[src/rtl/div_ctrl_if.sv]
// Handshake bundle between the execute stage, the divide controller and the
// iterative divider core.
//   req_*   : op issue from execute (valid/ready), flush kills the in-flight op
//   resp_*  : result towards writeback (valid/ready), busy stalls the pipeline
//   div_*   : operand/result exchange with the divider core
// The controller uses the slave modport; the surrounding pipeline/core model
// uses the master modport.
interface div_ctrl_if;
  logic         req_valid;
  logic         req_ready;
  logic [1:0]   req_op;
  logic         req_word;
  logic [63:0]  req_rs1;
  logic [63:0]  req_rs2;
  logic [4:0]   req_rd;
  logic         flush;

  logic         resp_valid;
  logic         resp_ready;
  logic [63:0]  resp_data;
  logic [4:0]   resp_rd;
  logic         busy;

  logic         div_valid;
  logic         div_sign;
  logic         div_32;
  logic [63:0]  div_rs1;
  logic [63:0]  div_rs2;
  logic         div_ready;
  logic [127:0] div_result;

  modport slave (
    input  req_valid, req_op, req_word, req_rs1, req_rs2, req_rd, flush,
    input  resp_ready, div_ready, div_result,
    output req_ready, resp_valid, resp_data, resp_rd, busy,
    output div_valid, div_sign, div_32, div_rs1, div_rs2
  );

  modport master (
    output req_valid, req_op, req_word, req_rs1, req_rs2, req_rd, flush,
    output resp_ready, div_ready, div_result,
    input  req_ready, resp_valid, resp_data, resp_rd, busy,
    input  div_valid, div_sign, div_32, div_rs1, div_rs2
  );
endinterface

[src/rtl/div_ctrl.sv]
// Divide/remainder sequencing controller. Accepts one DIV/DIVU/REM/REMU op
// (optionally W-variant), normalizes the operands, holds them to the divider
// core until it completes, then presents the selected, sign-extended result
// to writeback. Flush kills the op; an op killed mid-divide drains the core
// so it returns to its initial count before the next op.
// Ports:
//   clk  : clock, rising edge
//   rst  : synchronous active-high reset (shared with the divider core)
//   bus  : div_ctrl_if.slave (request, response and divider-core signals)
//
// state | meaning
// IDLE  | ready for a new op (req_ready=1)
// RUN   | divider core working on the latched op
// DRAIN | op was flushed; keep div_valid up until the core finishes, drop result
// DONE  | result registered, waiting for writeback handshake
module div_ctrl (
  input  logic       clk,
  input  logic       rst,
  div_ctrl_if.slave  bus
);

  typedef enum logic [1:0] {IDLE, RUN, DRAIN, DONE} state_t;

  state_t      state, state_nxt;
  logic        load_req;
  logic        load_resp;

  logic        rem_q;
  logic        word_q;
  logic        sign_q;
  logic [63:0] rs1_q;
  logic [63:0] rs2_q;
  logic [4:0]  rd_q;
  logic [63:0] resp_data_q;
  logic [4:0]  resp_rd_q;

  logic        req_sign;
  logic [63:0] rs1_norm;
  logic [63:0] rs2_norm;
  logic [63:0] res_sel;
  logic [63:0] res_final;

  // DIV/REM are signed (op[0]=0). W ops feed the core a 64-bit operand that
  // is sign- or zero-extended from bit 31 depending on signedness.
  assign req_sign = ~bus.req_op[0];

  always_comb begin
    rs1_norm = bus.req_rs1;
    rs2_norm = bus.req_rs2;
    if (bus.req_word) begin
      rs1_norm = {{32{req_sign & bus.req_rs1[31]}}, bus.req_rs1[31:0]};
      rs2_norm = {{32{req_sign & bus.req_rs2[31]}}, bus.req_rs2[31:0]};
    end
  end

  // W results are always sign-extended from bit 31, unsigned variants too.
  assign res_sel   = rem_q ? bus.div_result[127:64] : bus.div_result[63:0];
  assign res_final = word_q ? {{32{res_sel[31]}}, res_sel[31:0]} : res_sel;

  always_ff @(posedge clk) begin
    if (rst) state <= IDLE;
    else     state <= state_nxt;
  end

  always_comb begin
    state_nxt      = state;
    load_req       = 1'b0;
    load_resp      = 1'b0;
    bus.req_ready  = 1'b0;
    bus.busy       = 1'b1;
    bus.div_valid  = 1'b0;
    bus.resp_valid = 1'b0;
    case (state)
      IDLE: begin
        bus.req_ready = 1'b1;
        bus.busy      = 1'b0;
        if (bus.req_valid && !bus.flush) begin
          load_req  = 1'b1;
          state_nxt = RUN;
        end
      end
      RUN: begin
        bus.div_valid = 1'b1;
        if (bus.flush) begin
          // A result arriving in the flush cycle is simply dropped; the core
          // is already back at its initial count, so no drain is needed.
          state_nxt = bus.div_ready ? IDLE : DRAIN;
        end else if (bus.div_ready) begin
          load_resp = 1'b1;
          state_nxt = DONE;
        end
      end
      DRAIN: begin
        bus.div_valid = 1'b1;
        if (bus.div_ready) state_nxt = IDLE;
      end
      DONE: begin
        bus.resp_valid = 1'b1;
        if (bus.flush || bus.resp_ready) state_nxt = IDLE;
      end
      default: state_nxt = IDLE;
    endcase
  end

  always_ff @(posedge clk) begin
    if (rst) begin
      rem_q       <= 1'b0;
      word_q      <= 1'b0;
      sign_q      <= 1'b0;
      rs1_q       <= '0;
      rs2_q       <= '0;
      rd_q        <= '0;
      resp_data_q <= '0;
      resp_rd_q   <= '0;
    end else begin
      if (load_req) begin
        rem_q  <= bus.req_op[1];
        word_q <= bus.req_word;
        sign_q <= req_sign;
        rs1_q  <= rs1_norm;
        rs2_q  <= rs2_norm;
        rd_q   <= bus.req_rd;
      end
      if (load_resp) begin
        resp_data_q <= res_final;
        resp_rd_q   <= rd_q;
      end
    end
  end

  assign bus.div_sign  = sign_q;
  assign bus.div_32    = word_q;
  assign bus.div_rs1   = rs1_q;
  assign bus.div_rs2   = rs2_q;
  assign bus.resp_data = resp_data_q;
  assign bus.resp_rd   = resp_rd_q;

endmodule
[src/flat_wrapper.sv]
// flat-port wrapper written by rule: the top's interface ports become plain ports
module div_ctrl_flat 
  (clk, rst, bus_req_valid, bus_req_op, bus_req_word, bus_req_rs1, bus_req_rs2, bus_req_rd, bus_flush, bus_resp_ready, bus_div_ready, bus_div_result, bus_req_ready, bus_resp_valid, bus_resp_data, bus_resp_rd, bus_busy, bus_div_valid, bus_div_sign, bus_div_32, bus_div_rs1, bus_div_rs2);
  div_ctrl_if bus_i ();
  input  logic clk;
  input  logic rst;
  input wire logic [$bits(bus_i.req_valid)-1:0] bus_req_valid;
  input wire logic [$bits(bus_i.req_op)-1:0] bus_req_op;
  input wire logic [$bits(bus_i.req_word)-1:0] bus_req_word;
  input wire logic [$bits(bus_i.req_rs1)-1:0] bus_req_rs1;
  input wire logic [$bits(bus_i.req_rs2)-1:0] bus_req_rs2;
  input wire logic [$bits(bus_i.req_rd)-1:0] bus_req_rd;
  input wire logic [$bits(bus_i.flush)-1:0] bus_flush;
  input wire logic [$bits(bus_i.resp_ready)-1:0] bus_resp_ready;
  input wire logic [$bits(bus_i.div_ready)-1:0] bus_div_ready;
  input wire logic [$bits(bus_i.div_result)-1:0] bus_div_result;
  output wire logic [$bits(bus_i.req_ready)-1:0] bus_req_ready;
  output wire logic [$bits(bus_i.resp_valid)-1:0] bus_resp_valid;
  output wire logic [$bits(bus_i.resp_data)-1:0] bus_resp_data;
  output wire logic [$bits(bus_i.resp_rd)-1:0] bus_resp_rd;
  output wire logic [$bits(bus_i.busy)-1:0] bus_busy;
  output wire logic [$bits(bus_i.div_valid)-1:0] bus_div_valid;
  output wire logic [$bits(bus_i.div_sign)-1:0] bus_div_sign;
  output wire logic [$bits(bus_i.div_32)-1:0] bus_div_32;
  output wire logic [$bits(bus_i.div_rs1)-1:0] bus_div_rs1;
  output wire logic [$bits(bus_i.div_rs2)-1:0] bus_div_rs2;
  assign bus_i.req_valid = bus_req_valid;
  assign bus_i.req_op = bus_req_op;
  assign bus_i.req_word = bus_req_word;
  assign bus_i.req_rs1 = bus_req_rs1;
  assign bus_i.req_rs2 = bus_req_rs2;
  assign bus_i.req_rd = bus_req_rd;
  assign bus_i.flush = bus_flush;
  assign bus_i.resp_ready = bus_resp_ready;
  assign bus_i.div_ready = bus_div_ready;
  assign bus_i.div_result = bus_div_result;
  assign bus_req_ready = bus_i.req_ready;
  assign bus_resp_valid = bus_i.resp_valid;
  assign bus_resp_data = bus_i.resp_data;
  assign bus_resp_rd = bus_i.resp_rd;
  assign bus_busy = bus_i.busy;
  assign bus_div_valid = bus_i.div_valid;
  assign bus_div_sign = bus_i.div_sign;
  assign bus_div_32 = bus_i.div_32;
  assign bus_div_rs1 = bus_i.div_rs1;
  assign bus_div_rs2 = bus_i.div_rs2;
  div_ctrl u_core (.clk(clk), .rst(rst), .bus(bus_i));
endmodule
[config.mk]
export PLATFORM = ihp-sg13g2
export DESIGN_NAME = div_ctrl_flat
export DESIGN_NICKNAME = d
export VERILOG_FILES = /design/src/rtl/div_ctrl_if.sv /design/src/rtl/div_ctrl.sv /design/src/flat_wrapper.sv
export SDC_FILE = /design/constraint.sdc
export NUM_CORES = 1
export LEC_CHECK = 0
export BUFFER_PORTS_ARGS = -buffer_cell sg13g2_buf_2
export CORE_MARGIN = 22
export CORE_UTILIZATION = 55
export CTS_BUF_LIST = sg13g2_buf_4 sg13g2_buf_8 sg13g2_buf_16
export DETAILED_ROUTE_END_ITERATION = 8
export PLACE_DENSITY_LB_ADDON = 0.08
export REMOVE_ABC_BUFFERS = 1
export SETUP_SLACK_MARGIN = 0.2
export SYNTH_ARGS = -nofsm -noshare
export SYNTH_HDL_FRONTEND = slang
export SYNTH_SLANG_ARGS = --single-unit
[constraint.sdc]
create_clock -name clk -period 2.1 [get_ports clk]
set_clock_uncertainty 0.2 [all_clocks]
set_input_delay 0.105 -clock clk [delete_from_list [all_inputs] [get_ports clk]]
set_output_delay 0.105 -clock clk [all_outputs]
set_load 0.005 [all_outputs]
======== Yosys cells after proc, flatten, opt, wreduce, memory -nomap -nowiden ========
Index checks and enable logic that the tools add are counted.
storage, ports and cells
  register bits ........................... 207
  output and inout port bits .............. 203
  word-level logic and storage cells ...... 45
operators by class
  equal/unequal tests ..................... 7
  mux-type cells .......................... 20
  bitwise operators ....................... 3
  reductions and logical operators ........ 6
operators with widths
  operator                                                          count
  64-bit 2-to-1 mux                                                 4
  2-bit 2-to-1 mux                                                  6
  1-bit 2-to-1 mux                                                  9
  2-bit case mux with 4 select lines                                1
  2-bit == test (second input constant)                             2
  2-bit by 1-bit != test with 1-bit output (second input constant)  2
  4-bit AND reduction                                               1
  3-bit != test (second input constant)                             1
  1-bit bitwise AND                                                 2
  2-bit by 1-bit == test with 1-bit output (second input constant)  1
  2-bit zero test                                                   1
  2-bit != test (second input constant)                             1
  2-bit OR reduction                                                1
  1-bit logical AND                                                 1
  1-bit zero test                                                   1
  1-bit logical OR                                                  1
  1-bit NOT                                                         1

======== Longest topological paths before layout ========
Gate-level depths: netlist of run 1.
  depth in word-level cells ............... 4
  mapped depth ............................ 8
  gate-level depth less buffers ........... 4

======== Worst setup path after synthesis of run 1 ========
No wires, ideal clock.
  kind .................................... register to register
  start point ............................. register u_core.state[1]
  end point ............................... register u_core.rs1_q[62], in the netlist u_core.bus.div_rs1[62]
  arrival ................................. 830 ps
  required time ........................... 1,762 ps
  path slack .............................. 932 ps
  stages on the path, launching flop included .. 9
  buffers on the path ..................... 4
  path through ............................ dfrbpq_1 -> buf_8 -> or2_1 -> buf_4 -> inv_8 -> nand2_2 -> buf_8 -> buf_16 -> a221oi_1
on the way
  longest elaborated chain between the ends .. 2
ends and longest elaborated chain
  element                 RTL line         RTL
  start, declared         div_ctrl.sv:24   state_t state, state_nxt;
  start signal, assigned  div_ctrl.sv:62   else state <= state_nxt;
  2-bit zero test         div_ctrl.sv:73   case (state)
  1-bit 2-to-1 mux        div_ctrl.sv:73
  end signal, assigned    div_ctrl.sv:120  rs1_q <= rs1_norm;
  end, declared           div_ctrl.sv:31   logic [63:0] rs1_q;
No other way between the ends.
A chain may end at the register's enable or synchronous reset.

======== Worst setup path in the final report of run 1 ========
  start point ............................. register u_core.rem_q
  end point ............................... register u_core.resp_data_q[28], in the netlist u_core.bus.resp_data[28]
on the way
  longest elaborated chain between the ends .. 2
ends and longest elaborated chain
  element                 RTL line         RTL
  start, declared         div_ctrl.sv:28   logic rem_q;
  start signal, assigned  div_ctrl.sv:117  rem_q <= bus.req_op[1];
  64-bit 2-to-1 mux       div_ctrl.sv:57   assign res_sel = rem_q ? bus.div_result[127:64] : bus.div_result[63:0];
  64-bit 2-to-1 mux       div_ctrl.sv:58   assign res_final = word_q ? {{32{res_sel[31]}}, res_sel[31:0]} : res_sel;
  end signal, assigned    div_ctrl.sv:125  resp_data_q <= res_final;
  end, declared           div_ctrl.sv:34   logic [63:0] resp_data_q;
No other way between the ends.

==> reports/qor.yml, run 1 <==
cells_and_area:
  final_core_util_pct: 86.50
  drive_above_1_share_pct: 26.17
  nets: 2313
  antenna_cells: 0
  layout_commonest_cell: "buf_2"
  syn_to_final_growth_pct: 53.46
  final_cell_mix: "buf_2, dlygate4sd3_1, tiehi"
  fillers: 1067
  finalNonFillerCells: 2044
placed_design:
  dp_worst_setup_slack_ps: 515.3
  dp.cells: 1781
  post-dp-hpwl_um: 46100
  gp_congestion: 0.6516
  io_buffers: 472
synth:
  synth_compound_area_share_pct: 14.87
  avgSynthCellArea_um2: 18.86
  synth.distinct_cells: 26
  seq_area_frac_synth_pct: 51.36
  synth_simple_gate_area_share_pct: 13.31
  synthCells: 1047
  synth_comb_area_leader: "compound AO/OA/AOI/OAI gates"
  synth_xor_xnor_area_share_pct: 0.1470
  ys_ff_latch: 207
  netlist_area_um2: 19740
  muxShareOfSynthArea_pct: 9.116
  synth_flop_cell: "dfrbpq_1"
  yosys_warnings: 1
clock_tree:
  numCtsBuffers: 31
  cts_setup_buffers: 0
  path_clk_slew_ps: 30
  clock_path_buffers: 3
  cts_max_level: 2
  clock_sinks: 207
  cts-root-buf: "buf_8"
  worstSkewPairLatency_ps: 300
  cts_tree: "built"
floorplanning:
  die_y_um: 233.5
  io_pins: 473
  rows: 49
  initial_core_util_pct: 56.37
  core_area_um2: 35030
  die_x_um: 233.5
  dieArea_um2: 54510
  taps: 0
drt:
  post_drt_wl_per_cell_um: 35.48
  vias_per_cell: 6.327
  dr.pass1.iters: 5
  ant_nets: 0
  metal4WireLength_um: 7344
  vias: 12930
  drc: 0
  finalWirelength_um: 72520
  routed-wl-metal3_um: 29180
  route.top_layer_used: "Metal5"
  wl_metal2_um: 35890
  drtIter0Drc: 1338
pwr:
  p_total_uw: 10310
  total_leakage_power_uw: 0.5990
  peakVddDrop_uv: 5082
  cellPowerDensity_nw_per_um2: 340.2
global_route:
  grt_max_degree: 9
  antenna_found_initial: 0
  grt_pass1_wl_um: 104100
  grt_overflow: 0
  grt_pass1_vias: 12600
  grt_usage_pct: 16.96
sta:
  whs_ps: 13.56
  min_period_ps: 1854
  finalCritPeriodShare_pct: 88.30
  timing_hold_violations_final: 0
  worst_pin_slew_ps: 454.6
  fanout_violations: 0
  finalSetupViolCount: 0
  rsz0062_at_grt: "true"
  max_freq_mhz: 539.3
  relSlewSlack_pct: 81.87
  setup_slack_ps: 245.7
  maxSlewViolCount: 0
critical_path:
  cp.arrival_ps: 1820
  crit_path_end_kind: "flop"
  critPathLaunchType: "flop"
  worstPathRequired_ps: 2070
  crit_chain: "buf_1, buf_2, mux2_1, dlygate4sd3_1, nor3_1, nor3_1"
  crit_type: "reg -> reg"
  slowest_delay_ps: 400
  cpMostUsedCell: "nor3_1"
  critPathMaxFanout: 8
  cp_slowest_cell: "dlygate4sd3_1"
flow_run:
  drv_cap: 0
outcome:
  status: "finished clean"
worst_hold_path:
  worstHoldPathType: "in -> reg"
-- layer usage --
layer | GRT usage [%] | up-vias
Metal1 | - | 5757
Metal4 | 2.327 | 25
Metal2 | 44.48 | 6164
Metal3 | 23.63 | 987
Metal5 | 0 | -
-- cells in the mapped netlist, types with 3 or more instances --
| cell | instances | area [um2] |
|---|---|---|
| mux4_1 | 32 | 1219 |
| dfrbpq_1 | 207 | 10140 |
| buf_16 | 6 | 272.2 |
| a21oi_1 | 142 | 1288 |
| o21ai_1 | 78 | 707.6 |
| nor3_1 | 129 | 1170 |
| buf_4 | 16 | 232.2 |
| nand3b_1 | 3 | 38.10 |
| a221oi_1 | 64 | 929.0 |
| mux2_1 | 32 | 580.6 |
| buf_2 | 47 | 426.4 |
| nand3_1 | 78 | 707.6 |
| buf_1 | 39 | 283.0 |
| nand2b_1 | 68 | 616.9 |
| inv_1 | 66 | 359.3 |
| buf_8 | 26 | 613.3 |
-- kinds of logic (layout without fill, tap and decap cells) --
kind of cell | Yosys count | after routing
flip-flops | 207 | 207
multiplexers | 64 | 64
AO/OA/AOI/OAI | 285 | 285
buffers and inverters | 201 | 992
XOR/XNOR | 2 | 2
AND/OR/NAND/NOR | 287 | 287
other | 1 | 207
-- stage by stage --
stage / area [um2] / setup TNS (ps)
after detailed placement: 25150 / 0
final: 30300 / 0
after CTS: 30280 / 0
after global routing: 30300 / 0
after global placement: 25150 / 0
after floorplan: 19410 / -43510
-- registers in the layout, summed over array words and instances, names as in the netlist, 2 cells and up --
name	flops
u_core.rd_q	5
u_core.bus.div_rs1	64
u_core.state	2
u_core.bus.resp_data	64
u_core.bus.div_rs2	64
u_core.bus.resp_rd	5
-- worst max-delay path, delay by kind of cell, from the launching register on --
family	cells	cell delay, ps
buffers and inverters	3	810
muxes	1	180
DFF	1	270
and+or+nand+nor	2	260
-- worst paths after layout --
check / startpoint / end / slack [ps] / cells past startpoint
worst min register to register: u_core.bus.resp_data[53] / u_core.bus.resp_data[53] / 80 / 2
worst min-delay path: bus_div_result[120] / u_core.bus.resp_data[56] / 10 / 4
worst max-delay path: u_core.rem_q / u_core.bus.resp_data[28] / 250 / 6
worst max register to register: u_core.rem_q / u_core.bus.resp_data[28] / 250 / 6
-- report_power, final --
part           internal, uW  switching [uW]  total [uW]
clock                  2100            1190        3290
sequential             5570            80.5        5650
combinational           715             651        1370
-- final cells by class --
type | instances | area [um2] | share of cell area, %
Tie cell | 207 | 1502 | 4.958
Sequential cell | 207 | 10140 | 33.48
Timing Repair Buffer | 891 | 9484 | 31.30
Clock buffer | 33 | 1388 | 4.581
Multi-Input combinational cell | 638 | 7399 | 24.42
Inverter | 67 | 377.4 | 1.246
Clock inverter | 1 | 5.443 | 0.01797
-- repair_timing --
item	4_1_cts	5_1_grt
hold buffers	229	0
resized for setup	0	9
endpoints found under the hold margin	178	0
endpoints found under the setup margin	0	23
Power figures use the tool's default switching activity.
==> inputs of run 2 (changes only) <==
Settings changed: ABC_AREA set to 1, CORE_UTILIZATION 55 to 53.
==> run 2 against run 1 <==
  * Combinational power increased by 120%
  * Power increased by 25%
  * Highest routed layer unchanged
  * Sequential share of layout area increased by 1.0 points
  * Global-route usage increased by 0.81 points
==> reports/qor.yml, run 2 <==
floorplanning:
  die_x_um: 226.4
  io_pins: 473
  taps: 0
  rows: 48
  initial_core_util_pct: 53.39
  core_area_um2: 33010
  dieArea_um2: 51230
  die_y_um: 226.4
global_route:
  grt_max_degree: 9
  use_metal3_pct: 23.34
  top_usage_layer: "Metal2"
  grt_usage_pct: 17.78
  grt_pass1_wl_um: 101200
  antenna_found_initial: 0
  grt_pass1_vias: 12210
  grt_overflow: 0
  metal2_usage_pct: 47.52
  metal4_usage_pct: 3.430
pwr:
  cellPowerDensity_nw_per_um2: 438.1
  pwr-share-comb_pct: 23.2
  p_total_uw: 12880
  pwr-share-clk_pct: 25.6
  seqPwrFrac_pct: 51.1
  peakVddDrop_uv: 6632
  total_leakage_power_uw: 0.5580
  power_switching_uw: 3067
  p_int_uw: 9816
  switching_share_pct: 23.81
sta:
  setup_slack_ps: 246.5
  worst_pin_slew_ps: 353.5
  min_period_ps: 1854
  finalSetupViolCount: 0
  timing_hold_violations_final: 0
  finalCritPeriodShare_pct: 88.26
  whs_ps: 89.28
  relSlewSlack_pct: 85.90
  maxSlewViolCount: 0
  fanout_violations: 0
  max_freq_mhz: 539.5
  finalSetupTns_ps: 0
  rsz0062_at_grt: "false"
synth:
  seq_area_frac_synth_pct: 57.54
  yosysTopAreaCell: "dfrbpq_1"
  yosys_warnings: 1
  ys_top_cells_by_count: "a21oi_1, dfrbpq_1, o21ai_1"
  yosysMostFrequentCell: "a21oi_1"
  avgSynthCellArea_um2: 16.83
  synth_top_area_share_pct: 57.54
  synth.distinct_cells: 21
  synth_flop_cell: "dfrbpq_1"
  synthCells: 1047
  synthTopCellsByArea: "dfrbpq_1, a21oi_1, o21ai_1"
  ys_ff_latch: 207
  netlist_area_um2: 17620
critical_path:
  r2r_slack_ps: 260
  crit_type: "in -> reg"
  cp.arrival_ps: 1820
  crit_path_end_kind: "flop"
  startpoint: "bus_flush"
  rr_startpoint: "u_core.rem_q"
  worstPathRequired_ps: 2070
  critPathMaxFanout: 8
  critPathLaunchType: "input pin"
placed_design:
  gp_congestion: 0.6441
  dp.cells: 1773
  io_buffers: 472
  post-dp-hpwl_um: 42400
  dp_worst_setup_slack_ps: 399.6
clock_tree:
  path_clk_slew_ps: 30
  cts_max_level: 2
  numCtsBuffers: 31
  worstSkewPairLatency_ps: 300
  cts_tree: "built"
  cts-root-buf: "buf_8"
  clock_path_buffers: 3
  clock_sinks: 207
cells_and_area:
  drive_above_1_share_pct: 27.04
  antenna_cells: 0
  syn_to_final_growth_pct: 66.86
  finalNonFillerCells: 2082
  layout_commonest_cell: "buf_2"
  nets: 2351
  final_cell_mix: "buf_2, dlygate4sd3_1, a21oi_1"
drt:
  vias: 12840
  drtIter0Drc: 1114
  dr.pass1.iters: 5
  vias_per_cell: 6.167
  post_drt_wl_per_cell_um: 34.94
  finalWirelength_um: 72740
  ant_nets: 0
  drc: 0
worst_hold_path:
  min_from: "u_core.bus.div_rs1[28]"
  worstHoldPathType: "reg -> reg"
flow_run:
  drv_cap: 0
outcome:
  status: "finished clean"
## run 2: kinds of logic after synthesis
| group | share of synthesized area [%] |
|---|---|
| compound gates | 23.89 |
| buf+inv | 7.835 |
| flops | 57.54 |
| other cells | 0.04118 |
| simple gates | 10.70 |
## run 2: path summary, 6_finish.rpt
check | endpoint | cells after the start
setup / recovery | u_core.bus.div_rs1[23] | 10
hold / removal | u_core.bus.div_rs1[28] | 2
setup reg to reg | u_core.bus.resp_data[19] | 6
hold reg to reg | u_core.bus.div_rs1[28] | 2
## run 2: metrics by stage
stage,util [%],area [um2]
finish,89.09,29410
detailed placement,71.20,23500
global route,89.09,29410
global placement,71.20,23500
floorplan,-,18200
CTS,88.98,29370
## run 2: area by class of cell
| cell class | instances | area (um2) |
|---|---|---|
| tie | 207 | 1502 |
| clock inverter | 1 | 5.443 |
| clock buffer | 33 | 1388 |
| sequential | 207 | 10140 |
| fill | 883 | 3602 |
| timing repair buffer | 885 | 9812 |
| inverter | 81 | 460.9 |
| multi-input combinational | 668 | 6095 |
## run 2: power groups by stage
| stage | clock network, uW | logic (uW) | registers, uW |
|---|---|---|---|
| 2_1_floorplan | 0 | 965 | 6560 |
| 3_3_place_gp | 0 | 2080 | 6550 |
| 3_5_place_dp | 0 | 2120 | 6570 |
| 4_1_cts | 3230 | 2700 | 6530 |
| 5_1_grt | 3430 | 3190 | 6620 |
| 6_report | 3300 | 2990 | 6590 |
## run 2: critical path: stages
cell           delay [ps]
dlygate4sd3_1         380
buf_2                 100
nor2b_1               160
nand2_2               140
buf_1                 160
buf_2                 160
buf_1                 180
buf_1                 180
o21ai_1               180
a21oi_1                80
## run 2: routing by layer
layer   vias to the layer above  wire length, um
Metal2                     6199            36200
Metal3                     1067            27310
Metal1                     5555                -
Metal4                       18             9112
Metal5                        -              116
## run 2: what timing repair did
action / 4_1_cts / 5_1_grt
setup buffers: 0 / 1
hold buffers: 274 / 0
endpoints found under the setup margin: 0 / 34
gates resized for setup: 0 / 10
endpoints found under the hold margin: 202 / 0
==> inputs of run 3 (changes only) <==
Settings changed: RECOVER_POWER set to 25.
==> run 3 against run 2 <==
  * Critical endpoint is now u_core.bus.resp_data[14]
  * Register-to-register slack lost 20 ps
  * Hold slack lost 4.0 ps
  * Flip-flop and latch count is the same
  * First-iteration DRC count grew 4.0%
  * Count of clock-buffer cells in the layout is the same
  * Core utilization shrank 0.56 points
  * Sequential share of layout area grew 0.22 points
  * Sequential power is essentially flat
  * Global-route usage is the same
  * Worst setup slack lost 10 ps
==> reports/qor.yml, run 3 (synthesized netlist as in run 2, its figures left out) <==
cells_and_area:
  layout_commonest_cell: "buf_2"
  nets: 2351
  syn_to_final_growth_pct: 65.81
  final-seq-area_um2: 10140
  drive_above_1_share_pct: 22.14
  antenna_cells: 0
  multi_input_area_um2: 6095
  finalNonFillerCells: 2082
  final_cell_mix: "buf_2, dlygate4sd3_1, buf_1"
  fillers: 945
  finalInstanceArea_um2: 29220
drt:
  vias: 12800
  ant_nets: 0
  dr.pass1.iters: 5
  post_drt_wl_per_cell_um: 34.81
  vias_per_cell: 6.146
  drtIter0Drc: 1159
  finalWirelength_um: 72480
  drc: 0
clock_tree:
  clock_sinks: 207
  cts-root-buf: "buf_8"
  cts_tree: "built"
  cts_max_level: 2
  worstSkewPairLatency_ps: 300
  numCtsBuffers: 31
  path_clk_slew_ps: 30
  clock_path_buffers: 3
sta:
  timing_hold_violations_final: 0
  finalSetupViolCount: 0
  maxSlewViolCount: 0
  fanout_violations: 0
  min_period_ps: 1864
  relSlewSlack_pct: 85.93
  finalSetupTns_ps: 0
  finalCritPeriodShare_pct: 88.76
  rsz0062_at_grt: "false"
  worst_pin_slew_ps: 352.9
  max_freq_mhz: 536.5
  setup_slack_ps: 236.0
critical_path:
  cp_slowest_cell: "dlygate4sd3_1"
  startpoint: "u_core.rem_q"
  critPathLaunchType: "flop"
  crit_chain: "buf_1, buf_2, buf_1, nor2b_1, a21oi_1, dlygate4sd3_1, a21oi_1"
  cp.arrival_ps: 1830
  critical_path_buf_inv_count: 4
  path_delay_family: "buffers and inverters"
  slowest_delay_ps: 420
  rr_startpoint: "u_core.rem_q"
  crit_path_end_kind: "flop"
  critPathMaxFanout: 8
  worstPathRequired_ps: 2060
  crit_type: "reg -> reg"
floorplanning:
  taps: 0
  die_x_um: 226.4
  initial_core_util_pct: 53.39
  die_y_um: 226.4
  io_pins: 473
  dieArea_um2: 51230
  rows: 48
  core_area_um2: 33010
global_route:
  grt_usage_pct: 17.78
  grt_max_degree: 9
  antenna_found_initial: 0
  grt_overflow: 0
  grt_pass1_vias: 12210
  grt_pass1_wl_um: 101200
pwr:
  p_total_uw: 12820
  cellPowerDensity_nw_per_um2: 438.6
  power_switching_uw: 3061
  p_int_uw: 9754
  seqPwrFrac_pct: 51.4
  peakVddDrop_uv: 6619
  pwr-share-comb_pct: 22.9
  switching_share_pct: 23.89
  total_leakage_power_uw: 0.5524
  pwr-share-clk_pct: 25.8
placed_design:
  dpl_cell_area_um2: 23500
  dp.cells: 1773
  io_buffers: 472
  post-dp-hpwl_um: 42400
  dp_worst_setup_slack_ps: 399.6
  gp_congestion: 0.6441
outcome:
  status: "finished clean"
worst_hold_path:
  min_from: "u_core.bus.div_rs1[28]"
  worstHoldPathType: "reg -> reg"
flow_run:
  drv_cap: 0
[run 3: changes by cell type in the layout (fill, tap and decap cells not counted)]
cell / delta
buf_1: +102
buf_2: -102
[run 3: path summary, 6_finish.rpt]
| kind | endpoint | slack (ps) | depth (start not counted) |
|---|---|---|---|
| min reg2reg | u_core.bus.div_rs1[28] | 90 | 2 |
| min | u_core.bus.div_rs1[28] | 90 | 2 |
| max | u_core.bus.resp_data[14] | 240 | 7 |
| max reg2reg | u_core.bus.resp_data[14] | 240 | 7 |
[run 3: area by class of cell]
type,instances,share of cell area [%]
multi-input cells,668,20.86
clock inverters,1,0.01863
inverters,81,1.577
flip-flops and latches,207,34.71
repair buffers,885,32.95
tie cells,207,5.141
clock buffers,33,4.750
[run 3: layer usage]
| metal | routed length [um] | vias to the layer above | part of all wire [%] | track usage [%] |
|---|---|---|---|---|
| Metal1 | - | 5556 | - | - |
| Metal2 | 36400 | 6172 | 50 | 47.52 |
| Metal3 | 27140 | 1044 | 37 | 23.34 |
| Metal4 | 8811 | 24 | 12 | 3.430 |
| Metal5 | 130 | - | 0.18 | 0 |
[run 3: through the flow]
| step | utilization (%) | hold slack, ps |
|---|---|---|
| 2_1_floorplan | - | -42.28 |
| 5_1_grt | 88.53 | 104.9 |
| 6_report | 88.53 | 85.24 |
| 3_3_place_gp | 71.20 | 65.89 |
| 4_1_cts | 88.98 | 41.13 |
| 3_5_place_dp | 71.20 | 67.44 |
[run 3: tightest hold or removal path, delay by kind of cell (launching register included)]
family	cells	cell delay, ps
flip-flops	1	170
buffers and inverters	1	30
AO/OA/AOI/OAI	1	50
[run 3: repair_timing]
item,CTS,global route
setup buffers,0,1
setup endpoints to repair,0,34
hold buffers,274,0
endpoints found under the hold margin,202,0
resized for setup,0,10
[run 3: power groups by stage]
stage	clock network, uW	logic (uW)	registers [uW]
after floorplan	0	965	6560
after global placement	0	2080	6550
after detailed placement	0	2120	6570
after CTS	3230	2700	6530
after global routing	3430	3130	6620
final	3300	2930	6580
